<file path="src/rtl/serial_sub_pkg.sv">
// Shared definitions for the bit-serial subtractor: FSM state encodings and default width.
package serial_sub_pkg;

  typedef enum logic [1:0] {
    IDLE = 2'd0,
    RUN  = 2'd1,
    DONE = 2'd2
  } state_e;

  localparam int DEFAULT_WIDTH = 8;

endpackage

</file>
<file path="src/rtl/serial_subtractor_fullsub.sv">
// One-bit full-subtractor (borrow) cell built from gate primitives.
// diff = a ^ b ^ bw ; borrow = (~a & b) | (~(a ^ b) & bw)
module Fullsubtractor (
  output wire  diff,
  output wire  borrow,
  input  logic inA,
  input  logic inB,
  input  logic inBorrow
);

  wire abXor;
  wire notA;
  wire notAbXor;
  wire genBorrow;
  wire propBorrow;

  xor gX1 (abXor, inA, inB);
  xor gX2 (diff, abXor, inBorrow);
  not gN1 (notA, inA);
  and gA1 (genBorrow, notA, inB);
  not gN2 (notAbXor, abXor);
  and gA2 (propBorrow, notAbXor, inBorrow);
  or  gO1 (borrow, genBorrow, propBorrow);

endmodule

</file>
<file path="src/rtl/serial_subtractor.sv">
// Bit-serial two's-complement subtractor (inA - inB), LSB first, one bit per clock.
// Optional signed-overflow output enabled by defining SERIAL_SUBTRACTOR_OVERFLOW_EN.
module serial_subtractor
  import serial_sub_pkg::*;
#(
  parameter int WIDTH = DEFAULT_WIDTH
) (
  input  logic             clk,
  input  logic             resetN,
  input  logic             inStart,
  input  logic [WIDTH-1:0] inA,
  input  logic [WIDTH-1:0] inB,
  output logic             outBusy,
  output logic             outDone,
  output logic [WIDTH-1:0] outDiff,
  output logic             outBorrow
`ifdef SERIAL_SUBTRACTOR_OVERFLOW_EN
  ,
  output logic             outOverflow
`endif
);

  localparam int CNT_W = (WIDTH > 1) ? $clog2(WIDTH) : 1;
  localparam logic [CNT_W-1:0] LAST_BIT = CNT_W'(WIDTH - 1);

  state_e           state_q, state_d;
  logic [CNT_W-1:0] cnt_q, cnt_d;
  logic [WIDTH-1:0] a_q, a_d;
  logic [WIDTH-1:0] b_q, b_d;
  logic [WIDTH-1:0] res_q, res_d;
  logic [WIDTH-1:0] diff_q, diff_d;
  logic             bw_q, bw_d;
  logic             borrow_q, borrow_d;
  logic             cellDiff;
  logic             cellBorrow;
  logic [WIDTH-1:0] msbMask;
  logic [WIDTH-1:0] resNext;
`ifdef SERIAL_SUBTRACTOR_OVERFLOW_EN
  logic             aMsb_q, aMsb_d;
  logic             bMsb_q, bMsb_d;
  logic             ovf_q, ovf_d;
`endif

  Fullsubtractor uCell (
    .diff    (cellDiff),
    .borrow  (cellBorrow),
    .inA     (a_q[0]),
    .inB     (b_q[0]),
    .inBorrow(bw_q)
  );

  always_comb begin
    state_d  = state_q;
    cnt_d    = cnt_q;
    a_d      = a_q;
    b_d      = b_q;
    res_d    = res_q;
    diff_d   = diff_q;
    bw_d     = bw_q;
    borrow_d = borrow_q;
`ifdef SERIAL_SUBTRACTOR_OVERFLOW_EN
    aMsb_d   = aMsb_q;
    bMsb_d   = bMsb_q;
    ovf_d    = ovf_q;
`endif
    // New difference bit enters at the MSB so the LSB-first stream lands in place.
    msbMask          = '0;
    msbMask[WIDTH-1] = cellDiff;
    resNext          = (res_q >> 1) | msbMask;

    case (state_q)
      IDLE: begin
        if (inStart) begin
          state_d = RUN;
          a_d     = inA;
          b_d     = inB;
          res_d   = '0;
          bw_d    = 1'b0;
          cnt_d   = '0;
`ifdef SERIAL_SUBTRACTOR_OVERFLOW_EN
          aMsb_d  = inA[WIDTH-1];
          bMsb_d  = inB[WIDTH-1];
`endif
        end
      end
      RUN: begin
        a_d   = a_q >> 1;
        b_d   = b_q >> 1;
        res_d = resNext;
        bw_d  = cellBorrow;
        cnt_d = cnt_q + CNT_W'(1);
        // The final bit is processed on the same edge that publishes the result.
        if (cnt_q == LAST_BIT) begin
          state_d  = DONE;
          diff_d   = resNext;
          borrow_d = cellBorrow;
`ifdef SERIAL_SUBTRACTOR_OVERFLOW_EN
          ovf_d    = (aMsb_q ^ bMsb_q) & (cellDiff ^ aMsb_q);
`endif
        end
      end
      DONE:    state_d = IDLE;
      default: state_d = IDLE;
    endcase
  end

  always_ff @(posedge clk) begin
    if (!resetN) begin
      state_q  <= IDLE;
      cnt_q    <= '0;
      a_q      <= '0;
      b_q      <= '0;
      res_q    <= '0;
      diff_q   <= '0;
      bw_q     <= 1'b0;
      borrow_q <= 1'b0;
`ifdef SERIAL_SUBTRACTOR_OVERFLOW_EN
      aMsb_q   <= 1'b0;
      bMsb_q   <= 1'b0;
      ovf_q    <= 1'b0;
`endif
    end else begin
      state_q  <= state_d;
      cnt_q    <= cnt_d;
      a_q      <= a_d;
      b_q      <= b_d;
      res_q    <= res_d;
      diff_q   <= diff_d;
      bw_q     <= bw_d;
      borrow_q <= borrow_d;
`ifdef SERIAL_SUBTRACTOR_OVERFLOW_EN
      aMsb_q   <= aMsb_d;
      bMsb_q   <= bMsb_d;
      ovf_q    <= ovf_d;
`endif
    end
  end

  assign outBusy   = (state_q == RUN);
  assign outDone   = (state_q == DONE);
  assign outDiff   = diff_q;
  assign outBorrow = borrow_q;
`ifdef SERIAL_SUBTRACTOR_OVERFLOW_EN
  assign outOverflow = ovf_q;
`endif

endmodule

</file>
<file path="config.mk">
export PLATFORM = ihp-sg13g2
export DESIGN_NAME = serial_subtractor
export DESIGN_NICKNAME = d
export VERILOG_FILES = /design/src/rtl/serial_sub_pkg.sv /design/src/rtl/serial_subtractor_fullsub.sv /design/src/rtl/serial_subtractor.sv
export SDC_FILE = /design/constraint.sdc
export NUM_CORES = 1
export LEC_CHECK = 0
export BUFFER_PORTS_ARGS = -buffer_cell sg13g2_buf_2
export CELL_PAD_IN_SITES_DETAIL_PLACEMENT = 1
export CELL_PAD_IN_SITES_GLOBAL_PLACEMENT = 2
export CORE_AREA = 20 20 139 142
export CTS_BUF_LIST = sg13g2_buf_8
export CTS_CLUSTER_DIAMETER = 60
export DETAILED_ROUTE_END_ITERATION = 8
export DIE_AREA = 0 0 159 162
export PLACE_DENSITY_LB_ADDON = 0.1
export SLEW_MARGIN = 30
export SYNTH_ARGS = -nofsm -noshare
export SYNTH_HDL_FRONTEND = slang
export SYNTH_SLANG_ARGS = --single-unit
</file>
<file path="constraint.sdc">
create_clock -name clk -period 2.85 [get_ports clk]
set_input_delay 0.285 -clock clk [delete_from_list [all_inputs] [get_ports clk]]
set_output_delay 0.285 -clock clk [all_outputs]
set_load 0.01 [all_outputs]
</file>
==> results of run 1 <==
[registers in the layout, indices dropped and copies added (netlist names)]
register,count
a_q,8
b_q,8
outDiff,8
res_q,7
cnt_q,3
state_q,2
bw_q,1
outBorrow,1
[final timing paths]
kind	start	cells after the start	slack, ps	end
setup reg to reg	state_q[0]$_SDFFE_PN0P_	5	1360	b_q[2]$_SDFFE_PN0P_
hold / removal	resetN	2	290	res_q[1]$_SDFFE_PN0P_
setup / recovery	state_q[0]$_SDFFE_PN0P_	5	1360	b_q[2]$_SDFFE_PN0P_
hold reg to reg	outDiff[7]$_SDFFE_PN0P_	2	290	outDiff[7]$_SDFFE_PN0P_
[metal layers]
layer   vias up  GRT usage (%)  part of all wire (%)
Metal2      572           8.87                    57
Metal5        -              0                     0
Metal4        0              0                  0.22
Metal3        6           5.35                    43
Metal1      708              -                     -
[power breakdown]
part           internal (uW)  switching (uW)  total (uW)
Clock                    234             143         377
Combinational           48.6            37.4        85.9
Sequential               746            8.95         754
[per-stage QoR]
step	setup WS [ps]	total power [uW]	hold slack [ps]	utilization, %
2_1_floorplan	1900	830	282	-
3_3_place_gp	1330	846	291	28.0
3_5_place_dp	1270	847	289	28.0
4_1_cts	1340	1230	279	29.6
5_1_grt	1230	1260	280	29.6
6_report	1360	1220	290	29.6
[cells in the mapped netlist, types with 2 or more instances]
library cell  instances
and2_1               24
buf_8                 3
buf_2                 3
mux2_1               37
o21ai_1               3
xnor2_1               2
buf_1                 2
a22oi_1              12
nor2_1                5
dfrbpq_1             38
nor2b_1              15
inv_1                 2
nand2_1               4
[cell usage in the layout (no fill, tap or decap)]
cell / instances
buf_1: 13
inv_2: 1
nand2_1: 4
nand2b_1: 1
and2_1: 24
nor2b_1: 15
a22oi_1: 12
nand3_1: 1
a21oi_1: 1
buf_8: 9
mux2_2: 1
nor2_2: 1
xnor2_1: 2
nand2b_2: 1
dfrbpq_1: 38
buf_2: 29
a21o_1: 1
nand4_1: 1
nor2_1: 5
tiehi: 38
o21ai_1: 3
inv_1: 4
mux2_1: 37
[layout make-up]
| type | instances | share of cell area [%] |
|---|---|---|
| clock buffers | 9 | 5.17 |
| clock inverters | 2 | 0.265 |
| inverters | 3 | 0.442 |
| multi-input cells | 110 | 33.4 |
| flip-flops and latches | 38 | 45.3 |
| tie cells | 38 | 6.71 |
| repair buffers | 42 | 8.70 |
[cells by family (layout without fill, tap and decap cells)]
kind of cell / after synthesis / count (layout)
multiplexers: 38 / 38
other: 1 / 38
buffers and inverters: 13 / 56
XOR/XNOR: 2 / 2
AND/OR/NAND/NOR: 53 / 53
flip-flops: 38 / 38
AO/OA/AOI/OAI: 17 / 17
[worst max-delay path: stages, from the launching register on]
cell and delay, ps:
dfrbpq_1 250, o21ai_1 300, buf_1 270, buf_1 250, mux2_1 220, and2_1 80
==> metrics.md, run 1 <==
| Metric | Value |
|---|---|
| H-tree lvl count | 3 |
| Total power divided by cell area | around 300 nW/um2 |
| Hold Path Class | input port to flip-flop |
| DIE HEIGHT | between 150 and 200 um |
| Register area | 1860 um2 |
| Clock root buffer | buf_8 |
| CTS buffer count | 9 |
| Seq/Total Area, Yosys | a little over half |
| Die footprint | around 26000 um2 |
| Proportion of layout cells with a drive suffix above 1 | between 10% and 20% |
| Pins over their fanout limit | 0 |
| Gp weighted congestion | between 0.4 and 0.5 |
| # hold bufs at CTS | 0 |
| Period utilisation layout | between 50% and 60% |
| N_taps | 0 |
| Tot GR Track Use | between 3 and 4% |
| Final Hold Viols | 0 |
| Yosys top cell by area | dfrbpq_1 |
| Placed insts | between 200 and 250 |
| Initial Util | approximately 25% |
| Multiplexer area fraction after synthesis | 20.1% |
| Post-DRT Antenna Nets | 0 |
| Peak supply drop | 0.00462 V |
| Max-Cap Viols | 0 |
| Fmax achieved | between 600 and 700 MHz |
| Clk buf depth | 2 |
| Post-CTS Resized | 0 |
| Total wire length | roughly 6000 um |
| CP Max Fanout | 8 |
| Seq cells post-synth | 38 |
| Worst skew pair latency | 170 ps |
| Post-Synthesis Cell Area | roughly 3400 um2 |
| RSZ-0062 raised after global routing | no |
| Synth warn | 1 |
| Clock sink count | 38 |
| Clock Skews | ~1.9 ps |
| Total grt overflow | 0 |
| Area of the multi-input gates | about 1400 um2 |
| TritonCTS clock tree | built |
| Ports | 30 |
| Worst EP arrival | 1550 ps |
| Routed WL per cell | about 25 um |
| I/O Buffers | 29 |
| Worst-Margin Slew | between 300 and 400 ps |
| Row count | 31 |
| Largest family of logic cells by synthesized area | multiplexers |
| Status | finished, final reports clean |
| Critical path required time | 2910 ps |
| Iter 0 DRT Violations | 32 |
| DRC viols | 0 |
| CP Capture Type | flip-flop |
| DR WL Metal3 | between 2000 and 3000 um |
| Core ar. | 13900 um2 |
| Via density | between 5 and 6 |
| Ranking of synthesized cells by area | dfrbpq_1 (54%), mux2_1 (20%), and2_1 (6.3%) |
| Die Span X | 159 um |
| Simple-gate share of the synthesized area | 13.8% |
| Clock transition at path regs | around 30 ps |
| Fin. max-slew vios | 0 |
| Nets | 261 |
| Area grow syn2layout | 19.7% |
| Post-DP HPWL | ~4600 um |
| Placed Instance Area | between 3000 and 4000 um2 |
| Number of global-route vias before repair | 1460 |
| Xor and xnor area share after synthesis | less than 1% |
| Crit path kind | flip-flop to flip-flop |
| First-pass GRT wire length | approximately 9600 um |
| Final cell count without fillers | roughly 240 |
| Final Instance Area | about 4100 um2 |
| Routed Metal2 length | 3440 um |
| Tmin final | roughly 1500 ps |
| Largest net degree at the start of global routing | 9 |
| Post-CTS Setup Inserts | 0 |
| Crit path launch type | flip-flop |
| Mapped Avg Cell Area | approximately 21 um2 |
| Antenna violations before repair | 0 |
| Vias | around 1300 |
| Filler Cells Inserted | roughly 1000 |
| Compound-Gate Fraction of Synth Area | 5.22% |
| Synth top area share | between 50% and 60% |
| Synth Flop Type | dfrbpq_1 |
| Post-Syn Instances | approximately 160 |
| Synth unique cells | 25 |
| DRT Pass-1 Iters | 3 |
| Leakage power | 0.611 uW |
| Final setup vio count | 0 |
| Metal4 routed WL | 13 um |
| Setup TNS | 0 ps |
| Diodes inserted | 0 |
| Relative slew slack | 88.0% |
Note: power is estimated with default switching activity, not from simulation.
==> run 2, diff against run 1 <==
--- a/config.mk
+++ b/config.mk
@@ -5,14 +5,15 @@
 export SDC_FILE = /design/constraint.sdc
 export NUM_CORES = 1
 export LEC_CHECK = 0
+export ABC_AREA = 1
 export BUFFER_PORTS_ARGS = -buffer_cell sg13g2_buf_2
 export CELL_PAD_IN_SITES_DETAIL_PLACEMENT = 1
 export CELL_PAD_IN_SITES_GLOBAL_PLACEMENT = 2
-export CORE_AREA = 20 20 139 142
+export CORE_AREA = 20 20 134 137
 export CTS_BUF_LIST = sg13g2_buf_8
 export CTS_CLUSTER_DIAMETER = 60
 export DETAILED_ROUTE_END_ITERATION = 8
-export DIE_AREA = 0 0 159 162
+export DIE_AREA = 0 0 154 157
 export PLACE_DENSITY_LB_ADDON = 0.1
 export SLEW_MARGIN = 30
 export SYNTH_ARGS = -nofsm -noshare
==> constraint.sdc (replaced) <==
create_clock -name clk -period 1.55 [get_ports clk]
set_input_delay 0.155 -clock clk [delete_from_list [all_inputs] [get_ports clk]]
set_output_delay 0.155 -clock clk [all_outputs]
set_load 0.01 [all_outputs]
==> run 2 against run 1 <==
Net effect:
- clock-buffer cell count unchanged
- non-clock buffer count up 4
- first-iteration DRC count up 50%
- synthesized cell count up 20%
- critical endpoint is now outBusy
==> metrics.md, run 2 <==
| Metric | Value |
|---|---|
| Synth top area share | 58.6% (+4.4 points) |
| Yosys top cell by area | dfrbpq_1 |
| Core ar. | 12900 um2 (-7.1%) |
| Final cell count without fillers | 278 (+15%) |
| Crit path launch type | flip-flop |
| Largest net degree at the start of global routing | 9 (unchanged) |
| Post-Synthesis Cell Area | 3180 um2 (-7.5%) |
| Top-count cell post-synth | dfrbpq_1 |
| Seq cells post-synth | 38 (unchanged) |
| Peak supply drop | 0.00789 V (+71%) |
| Clk buf depth | 2 (unchanged) |
| Post-CTS Resized | 0 (unchanged) |
| H-tree lvl count | 3 (unchanged) |
| Tot GR Track Use | 3.91% (+0.47 points) |
| Fin. max-slew vios | 0 (unchanged) |
| Critical path required time | 1390 ps (-1520 ps) |
| Mapped Avg Cell Area | 16.4 um2 (-23%) |
| Setup crit end | outBusy |
| Antenna violations before repair | 0 (unchanged) |
| # hold bufs at CTS | 0 (unchanged) |
| Worst skew pair latency | 170 ps (about the same) |
| Tmin final | around 1200 ps |
| Reg2reg start | state_q[0]$_SDFFE_PN0P_ |
| Routed WL per cell | 23.3 um (-6.1%) |
| I/O Buffers | 29 (unchanged) |
| Period utilisation layout | 75.9% |
| Via density | 5.14 (-3.2%) |
| N_taps | 0 (unchanged) |
| Post-DRT Antenna Nets | 0 (unchanged) |
| CP Max Fanout | 8 (unchanged) |
| Seq/Total Area, Yosys | 58.6% (+4.4 points) |
| Clock Skews | 0.914 ps (-1.01 ps) |
| TritonCTS clock tree | built |
| Pwr Total | 2220 uW (+83%) |
| Nets | 297 (+14%) |
| Row count | 30 (-3.2%) |
| Number of global-route vias before repair | 1575 (+7.9%) |
| Leakage power | 0.549 uW (-10%) |
| Ranking of synthesized cells by area | dfrbpq_1 (59%), a21oi_1 (10%), o21ai_1 (7.1%) |
| Vias | 1430 (+11%) |
| Iter 0 DRT Violations | 48 (+50%) |
| Crit path kind | flip-flop to primary output |
| Most frequent cells after synthesis | dfrbpq_1 (38), a21oi_1 (35), o21ai_1 (25) |
| Total grt overflow | 0 (unchanged) |
| CTS buffer count | 9 (unchanged) |
| First-pass GRT wire length | 10200 um (+6.7%) |
| Die footprint | 24200 um2 (-6.1%) |
| Placed Instance Area | 3760 um2 (-3.3%) |
| CP Capture Type | primary output |
| Post-Syn Instances | 194 (+20%) |
| Commonest cells after routing, fill and taps aside | dfrbpq_1 (38), tiehi (38), a21oi_1 (35), buf_2 (30), o21ai_1 (25) |
| Synth Flop Type | dfrbpq_1 |
| DRT Pass-1 Iters | 3 (unchanged) |
| Placed insts | 267 (+16%) |
| Worst Reg-to-Reg Cells | 5 (unchanged) |
| Worst EP arrival | 1020 ps (-530 ps) |
| Synth unique cells | 17 (-32%) |
| Max-Cap Viols | 0 (unchanged) |
| DIE HEIGHT | 157 um (-3.1%) |
| Initial Util | 24.6% (-0.082 points) |
| DRC viols | 0 (unchanged) |
| Gp weighted congestion | 0.480 (-2.5%) |
| Worst R2R End | outDiff[2]$_SDFFE_PN0P_ |
| Hold Path Class | input port to flip-flop |
| Ports | 30 (unchanged) |
| Post-DP HPWL | 5090 um (+10%) |
| Setup TNS | 0 ps (unchanged) |
| Die Span X | 154 um (-3.1%) |
| Total wire length | 6480 um (+7.8%) |
| Diodes inserted | 0 (unchanged) |
| Proportion of layout cells with a drive suffix above 1 | 16.5% (-0.81 points) |
| Total power divided by cell area | 558 nW/um2 (+88%) |
| Pins over their fanout limit | 0 (unchanged) |
| Final Instance Area | 3980 um2 (-3.1%) |
| Fmax achieved | approximately 850 MHz |
| Synth warn | 1 (unchanged) |
| Relative slew slack | 92.3% (+4.3 points) |
| Clock sink count | 38 (unchanged) |
| Status | finished, final reports clean |
| Worst-Margin Slew | 192 ps (-108 ps) |
| Final setup vio count | 0 (unchanged) |
| Area grow syn2layout | 25.4% |
| Crit path from | state_q[0]$_SDFFE_PN0P_ |
| Final Hold Viols | 0 (unchanged) |
| Clock root buffer | buf_8 |
| Post-CTS Setup Inserts | 0 (unchanged) |
| RSZ-0062 raised after global routing | no |
| FF-to-FF setup slack | 470 ps (-890 ps) |
| Clock transition at path regs | 30 ps (about the same) |
[run 2: final cells by class]
| class | instances | area (um2) |
|---|---|---|
| Inverter | 19 | 107 |
| Sequential cell | 38 | 1860 |
| Multi-Input combinational cell | 126 | 1130 |
| Clock inverter | 2 | 10.9 |
| Timing Repair Buffer | 46 | 388 |
| Tie cell | 38 | 276 |
| Fill cell | 959 | 8920 |
| Clock buffer | 9 | 212 |
[run 2: logic make-up (layout without fill, tap and decap cells)]
group | Yosys count | in the layout | synth area share (%)
other | 1 | 38 | 0.228
AOI/OAI and AO/OA | 68 | 68 | 19.9
DFF | 38 | 38 | 58.6
and+or+nand+nor | 58 | 58 | 15.6
buffers and inverters | 29 | 76 | 5.71
[run 2: routing by layer]
layer   GRT usage, %  wire length (um)  up-vias
Metal1             -                 -      810
Metal2          10.6              3700      616
Metal3          5.72              2740        4
Metal4             0                41        0
Metal5             0                 0        -
[run 2: how the worst min path moves through the flow]
stage / depth (start not counted) / startpoint / endpoint / slack (ps)
floorplan: 2 / cnt_q[1]$_SDFFE_PN0P_ / cnt_q[1]$_SDFFE_PN0P_ / 270
global placement: 2 / cnt_q[1]$_SDFFE_PN0P_ / cnt_q[1]$_SDFFE_PN0P_ / 280
detailed placement: 2 / outDiff[0]$_SDFFE_PN0P_ / outDiff[0]$_SDFFE_PN0P_ / 280
CTS: 3 / inA[6] / a_q[6]$_SDFFE_PN0P_ / 190
global route: 3 / inA[5] / a_q[5]$_SDFFE_PN0P_ / 190
finish: 3 / inA[6] / a_q[6]$_SDFFE_PN0P_ / 190
[run 2: through the flow]
step	util [%]	setup slack, ps	hold WS, ps
after floorplan	-	765	265
final	30.9	373	192
after global placement	29.1	514	280
after global routing	30.9	272	185
after detailed placement	29.1	462	283
after CTS	30.9	341	185
[run 2: report_power, final]
part / switching (uW) / internal, uW
sequential: 15.6 / 1380
clock: 266 / 430
combinational: 81.5 / 53.6
total: 363 / 1860
[run 2: critical path, stage by stage (launching register included)]
cell	delay, ps
dfrbpq_1	210
nand2_2	140
buf_1	130
inv_2	60
buf_1	180
buf_2	130
==> run 3, diff against run 2 <==
==> constraint.sdc (replaced) <==
create_clock -name clk -period 1.05 [get_ports clk]
set_input_delay 0.105 -clock clk [delete_from_list [all_inputs] [get_ports clk]]
set_output_delay 0.105 -clock clk [all_outputs]
set_load 0.01 [all_outputs]
==> run 3 against run 2 <==
Net effect:
- largest cell class unchanged
- critical path depth decreased by 1
- die area unchanged
- clock-buffer cell count unchanged
- final area increased by 3.1%
- critical endpoint unchanged
- global-route usage decreased by 0.16 points
==> metrics.md, run 3 (synthesized netlist as in run 2, its figures left out) <==
| Metric | Value |
|---|---|
| Leakage power | 0.542 uW (-1.3%) |
| CP Max Fanout | 8 (unchanged) |
| Worst path bufs/invs | 3 (-1) |
| Metal4 routed WL | 0 um (-100%) |
| H-tree lvl count | 3 (unchanged) |
| Vias | 1424 (-0.42%) |
| Worst setup margin | 116 ps (-257 ps) |
| Crit path kind | flip-flop to primary output |
| I/O Buffers | 29 (unchanged) |
| DRT Pass-1 Iters | 4 (+1) |
| CP most frequent cell | buf_2 |
| Setup TNS | 0 ps (unchanged) |
| Total wire length | 6190 um (-4.5%) |
| Max layer used | Metal3 |
| N_taps | 0 (unchanged) |
| Die Span X | 154 um (unchanged) |
| Final cell count without fillers | 284 (+2.2%) |
| Row count | 30 (unchanged) |
| Total power divided by cell area | 806 nW/um2 (+44%) |
| Ports | 30 (unchanged) |
| Routed Metal2 length | 3300 um (-11%) |
| Tmin final | about 930 ps |
| Number of global-route vias before repair | 1590 (+0.95%) |
| Status | finished, final reports clean |
| Core ar. | 12900 um2 (unchanged) |
| Max-Cap Viols | 0 (unchanged) |
| DRC viols | 0 (unchanged) |
| Final Hold Viols | 0 (unchanged) |
| Peak supply drop | 0.0148 V (+87%) |
| Clock Skews | 1.49 ps (+0.578 ps) |
| Period utilisation layout | 88.9% |
| Crit-path slowest cell | dfrbpq_1 |
| Area grow syn2layout | 29.2% |
| Post-DRT Antenna Nets | 0 (unchanged) |
| RSZ-0062 raised after global routing | no |
| Gp weighted congestion | 0.477 (-0.50%) |
| Worst EP arrival | 830 ps (-190 ps) |
| Worst-Margin Slew | 163 ps (-29.0 ps) |
| Hold_ws | 142 ps (-50.3 ps) |
| Fmax achieved | roughly 1100 MHz |
| Tot GR Track Use | 3.75% (-0.16 points) |
| Fin. max-slew vios | 0 (unchanged) |
| Pins over their fanout limit | 0 (unchanged) |
| Crit-path leading delay family | buffers and inverters |
| Clock transition at path regs | 30 ps (about the same) |
| Diodes inserted | 0 (unchanged) |
| Commonest cells after routing, fill and taps aside | dfrbpq_1 (38), tiehi (38), a21oi_1 (35), buf_2 (33), o21ai_1 (25) |
| DIE HEIGHT | 157 um (unchanged) |
| Initial Util | 24.6% (unchanged) |
| Clock sink count | 38 (unchanged) |
| Post-DP HPWL | 4850 um (-4.7%) |
| Largest net degree at the start of global routing | 9 (unchanged) |
| Final setup vio count | 0 (unchanged) |
| Proportion of layout cells with a drive suffix above 1 | 19.0% (+2.5 points) |
| TritonCTS clock tree | built |
| Nets | 303 (+2.0%) |
| Placed insts | 270 (+1.1%) |
| Critical-path cell list | nand2_2, inv_2, buf_2, buf_2 |
| Critical path required time | 940 ps (-450 ps) |
| Hold Path Class | input port to flip-flop |
| Worst skew pair latency | 170 ps (about the same) |
| Placed Instance Area | 3850 um2 (+2.4%) |
| Pre-CTS WS | 87.1 ps (-375 ps) |
| Total grt overflow | 0 (unchanged) |
| Routed WL per cell | 21.8 um (-6.5%) |
| Worst path max stage delay | 210 ps (about the same) |
| Final Instance Area | 4100 um2 (+3.1%) |
| Crit path launch type | flip-flop |
| Die footprint | 24200 um2 (unchanged) |
| # hold bufs at CTS | 0 (unchanged) |
| CTS buffer count | 9 (unchanged) |
| Clk buf depth | 2 (unchanged) |
| CP Capture Type | primary output |
| Clock root buffer | buf_8 |
| DR WL Metal3 | 2890 um (+5.8%) |
| Iter 0 DRT Violations | 47 (-2.1%) |
| Relative slew slack | 93.5% (+1.2 points) |
| First-pass GRT wire length | 9680 um (-5.4%) |
| Via density | 5.01 (-2.5%) |
| Antenna violations before repair | 0 (unchanged) |
run 3: worst paths after layout:
kind	startpoint	endpoint	slack, ps	cells past startpoint
max reg2reg	state_q[0]$_SDFFE_PN0P_	a_q[6]$_SDFFE_PN0P_	130	6
max	state_q[0]$_SDFFE_PN0P_	outBusy	120	4
min reg2reg	cnt_q[1]$_SDFFE_PN0P_	cnt_q[1]$_SDFFE_PN0P_	290	2
min	inA[3]	a_q[3]$_SDFFE_PN0P_	140	3
run 3: metal layers:
layer	global-route usage, %	up-vias
Metal1	-	824
Metal2	9.19	600
Metal3	6.21	0
Metal4	0	0
Metal5	0	-
run 3: area by class of cell:
type,count,area (um2)
clock inverters,2,10.9
clock buffers,9,212
multi-input cells,126,1130
repair buffers,52,510
inverters,19,107
flip-flops and latches,38,1860
tie cells,38,276
fillers,953,8800
run 3: power breakdown:
group | internal, uW | total (uW) | switching, uW
clock | 634 | 1030 | 399
combinational | 101 | 223 | 121
sequential | 2030 | 2050 | 22.7
total | 2770 | 3310 | 543
run 3: metrics by stage:
step                      power (uW)  utilization [%]
after floorplan                 2200                -
after global placement          2290             29.8
after detailed placement        2290             29.8
after CTS                       3350             31.6
after global routing            3440             31.8
final                           3310             31.8
run 3: worst register-to-register path: stages (launching register included):
cell and delay [ps]:
dfrbpq_1 210, nand2_2 130, buf_4 120, buf_1 130, nor2b_1 70, a21oi_1 40, a21oi_1 80
run 3: repair_timing:
| item | in CTS | in global routing |
|---|---|---|
| gates resized for setup | 0 | 3 |
| endpoints found under the hold margin | 0 | 0 |
| endpoints found under the setup margin | 0 | 6 |
| setup buffers | 0 | 3 |
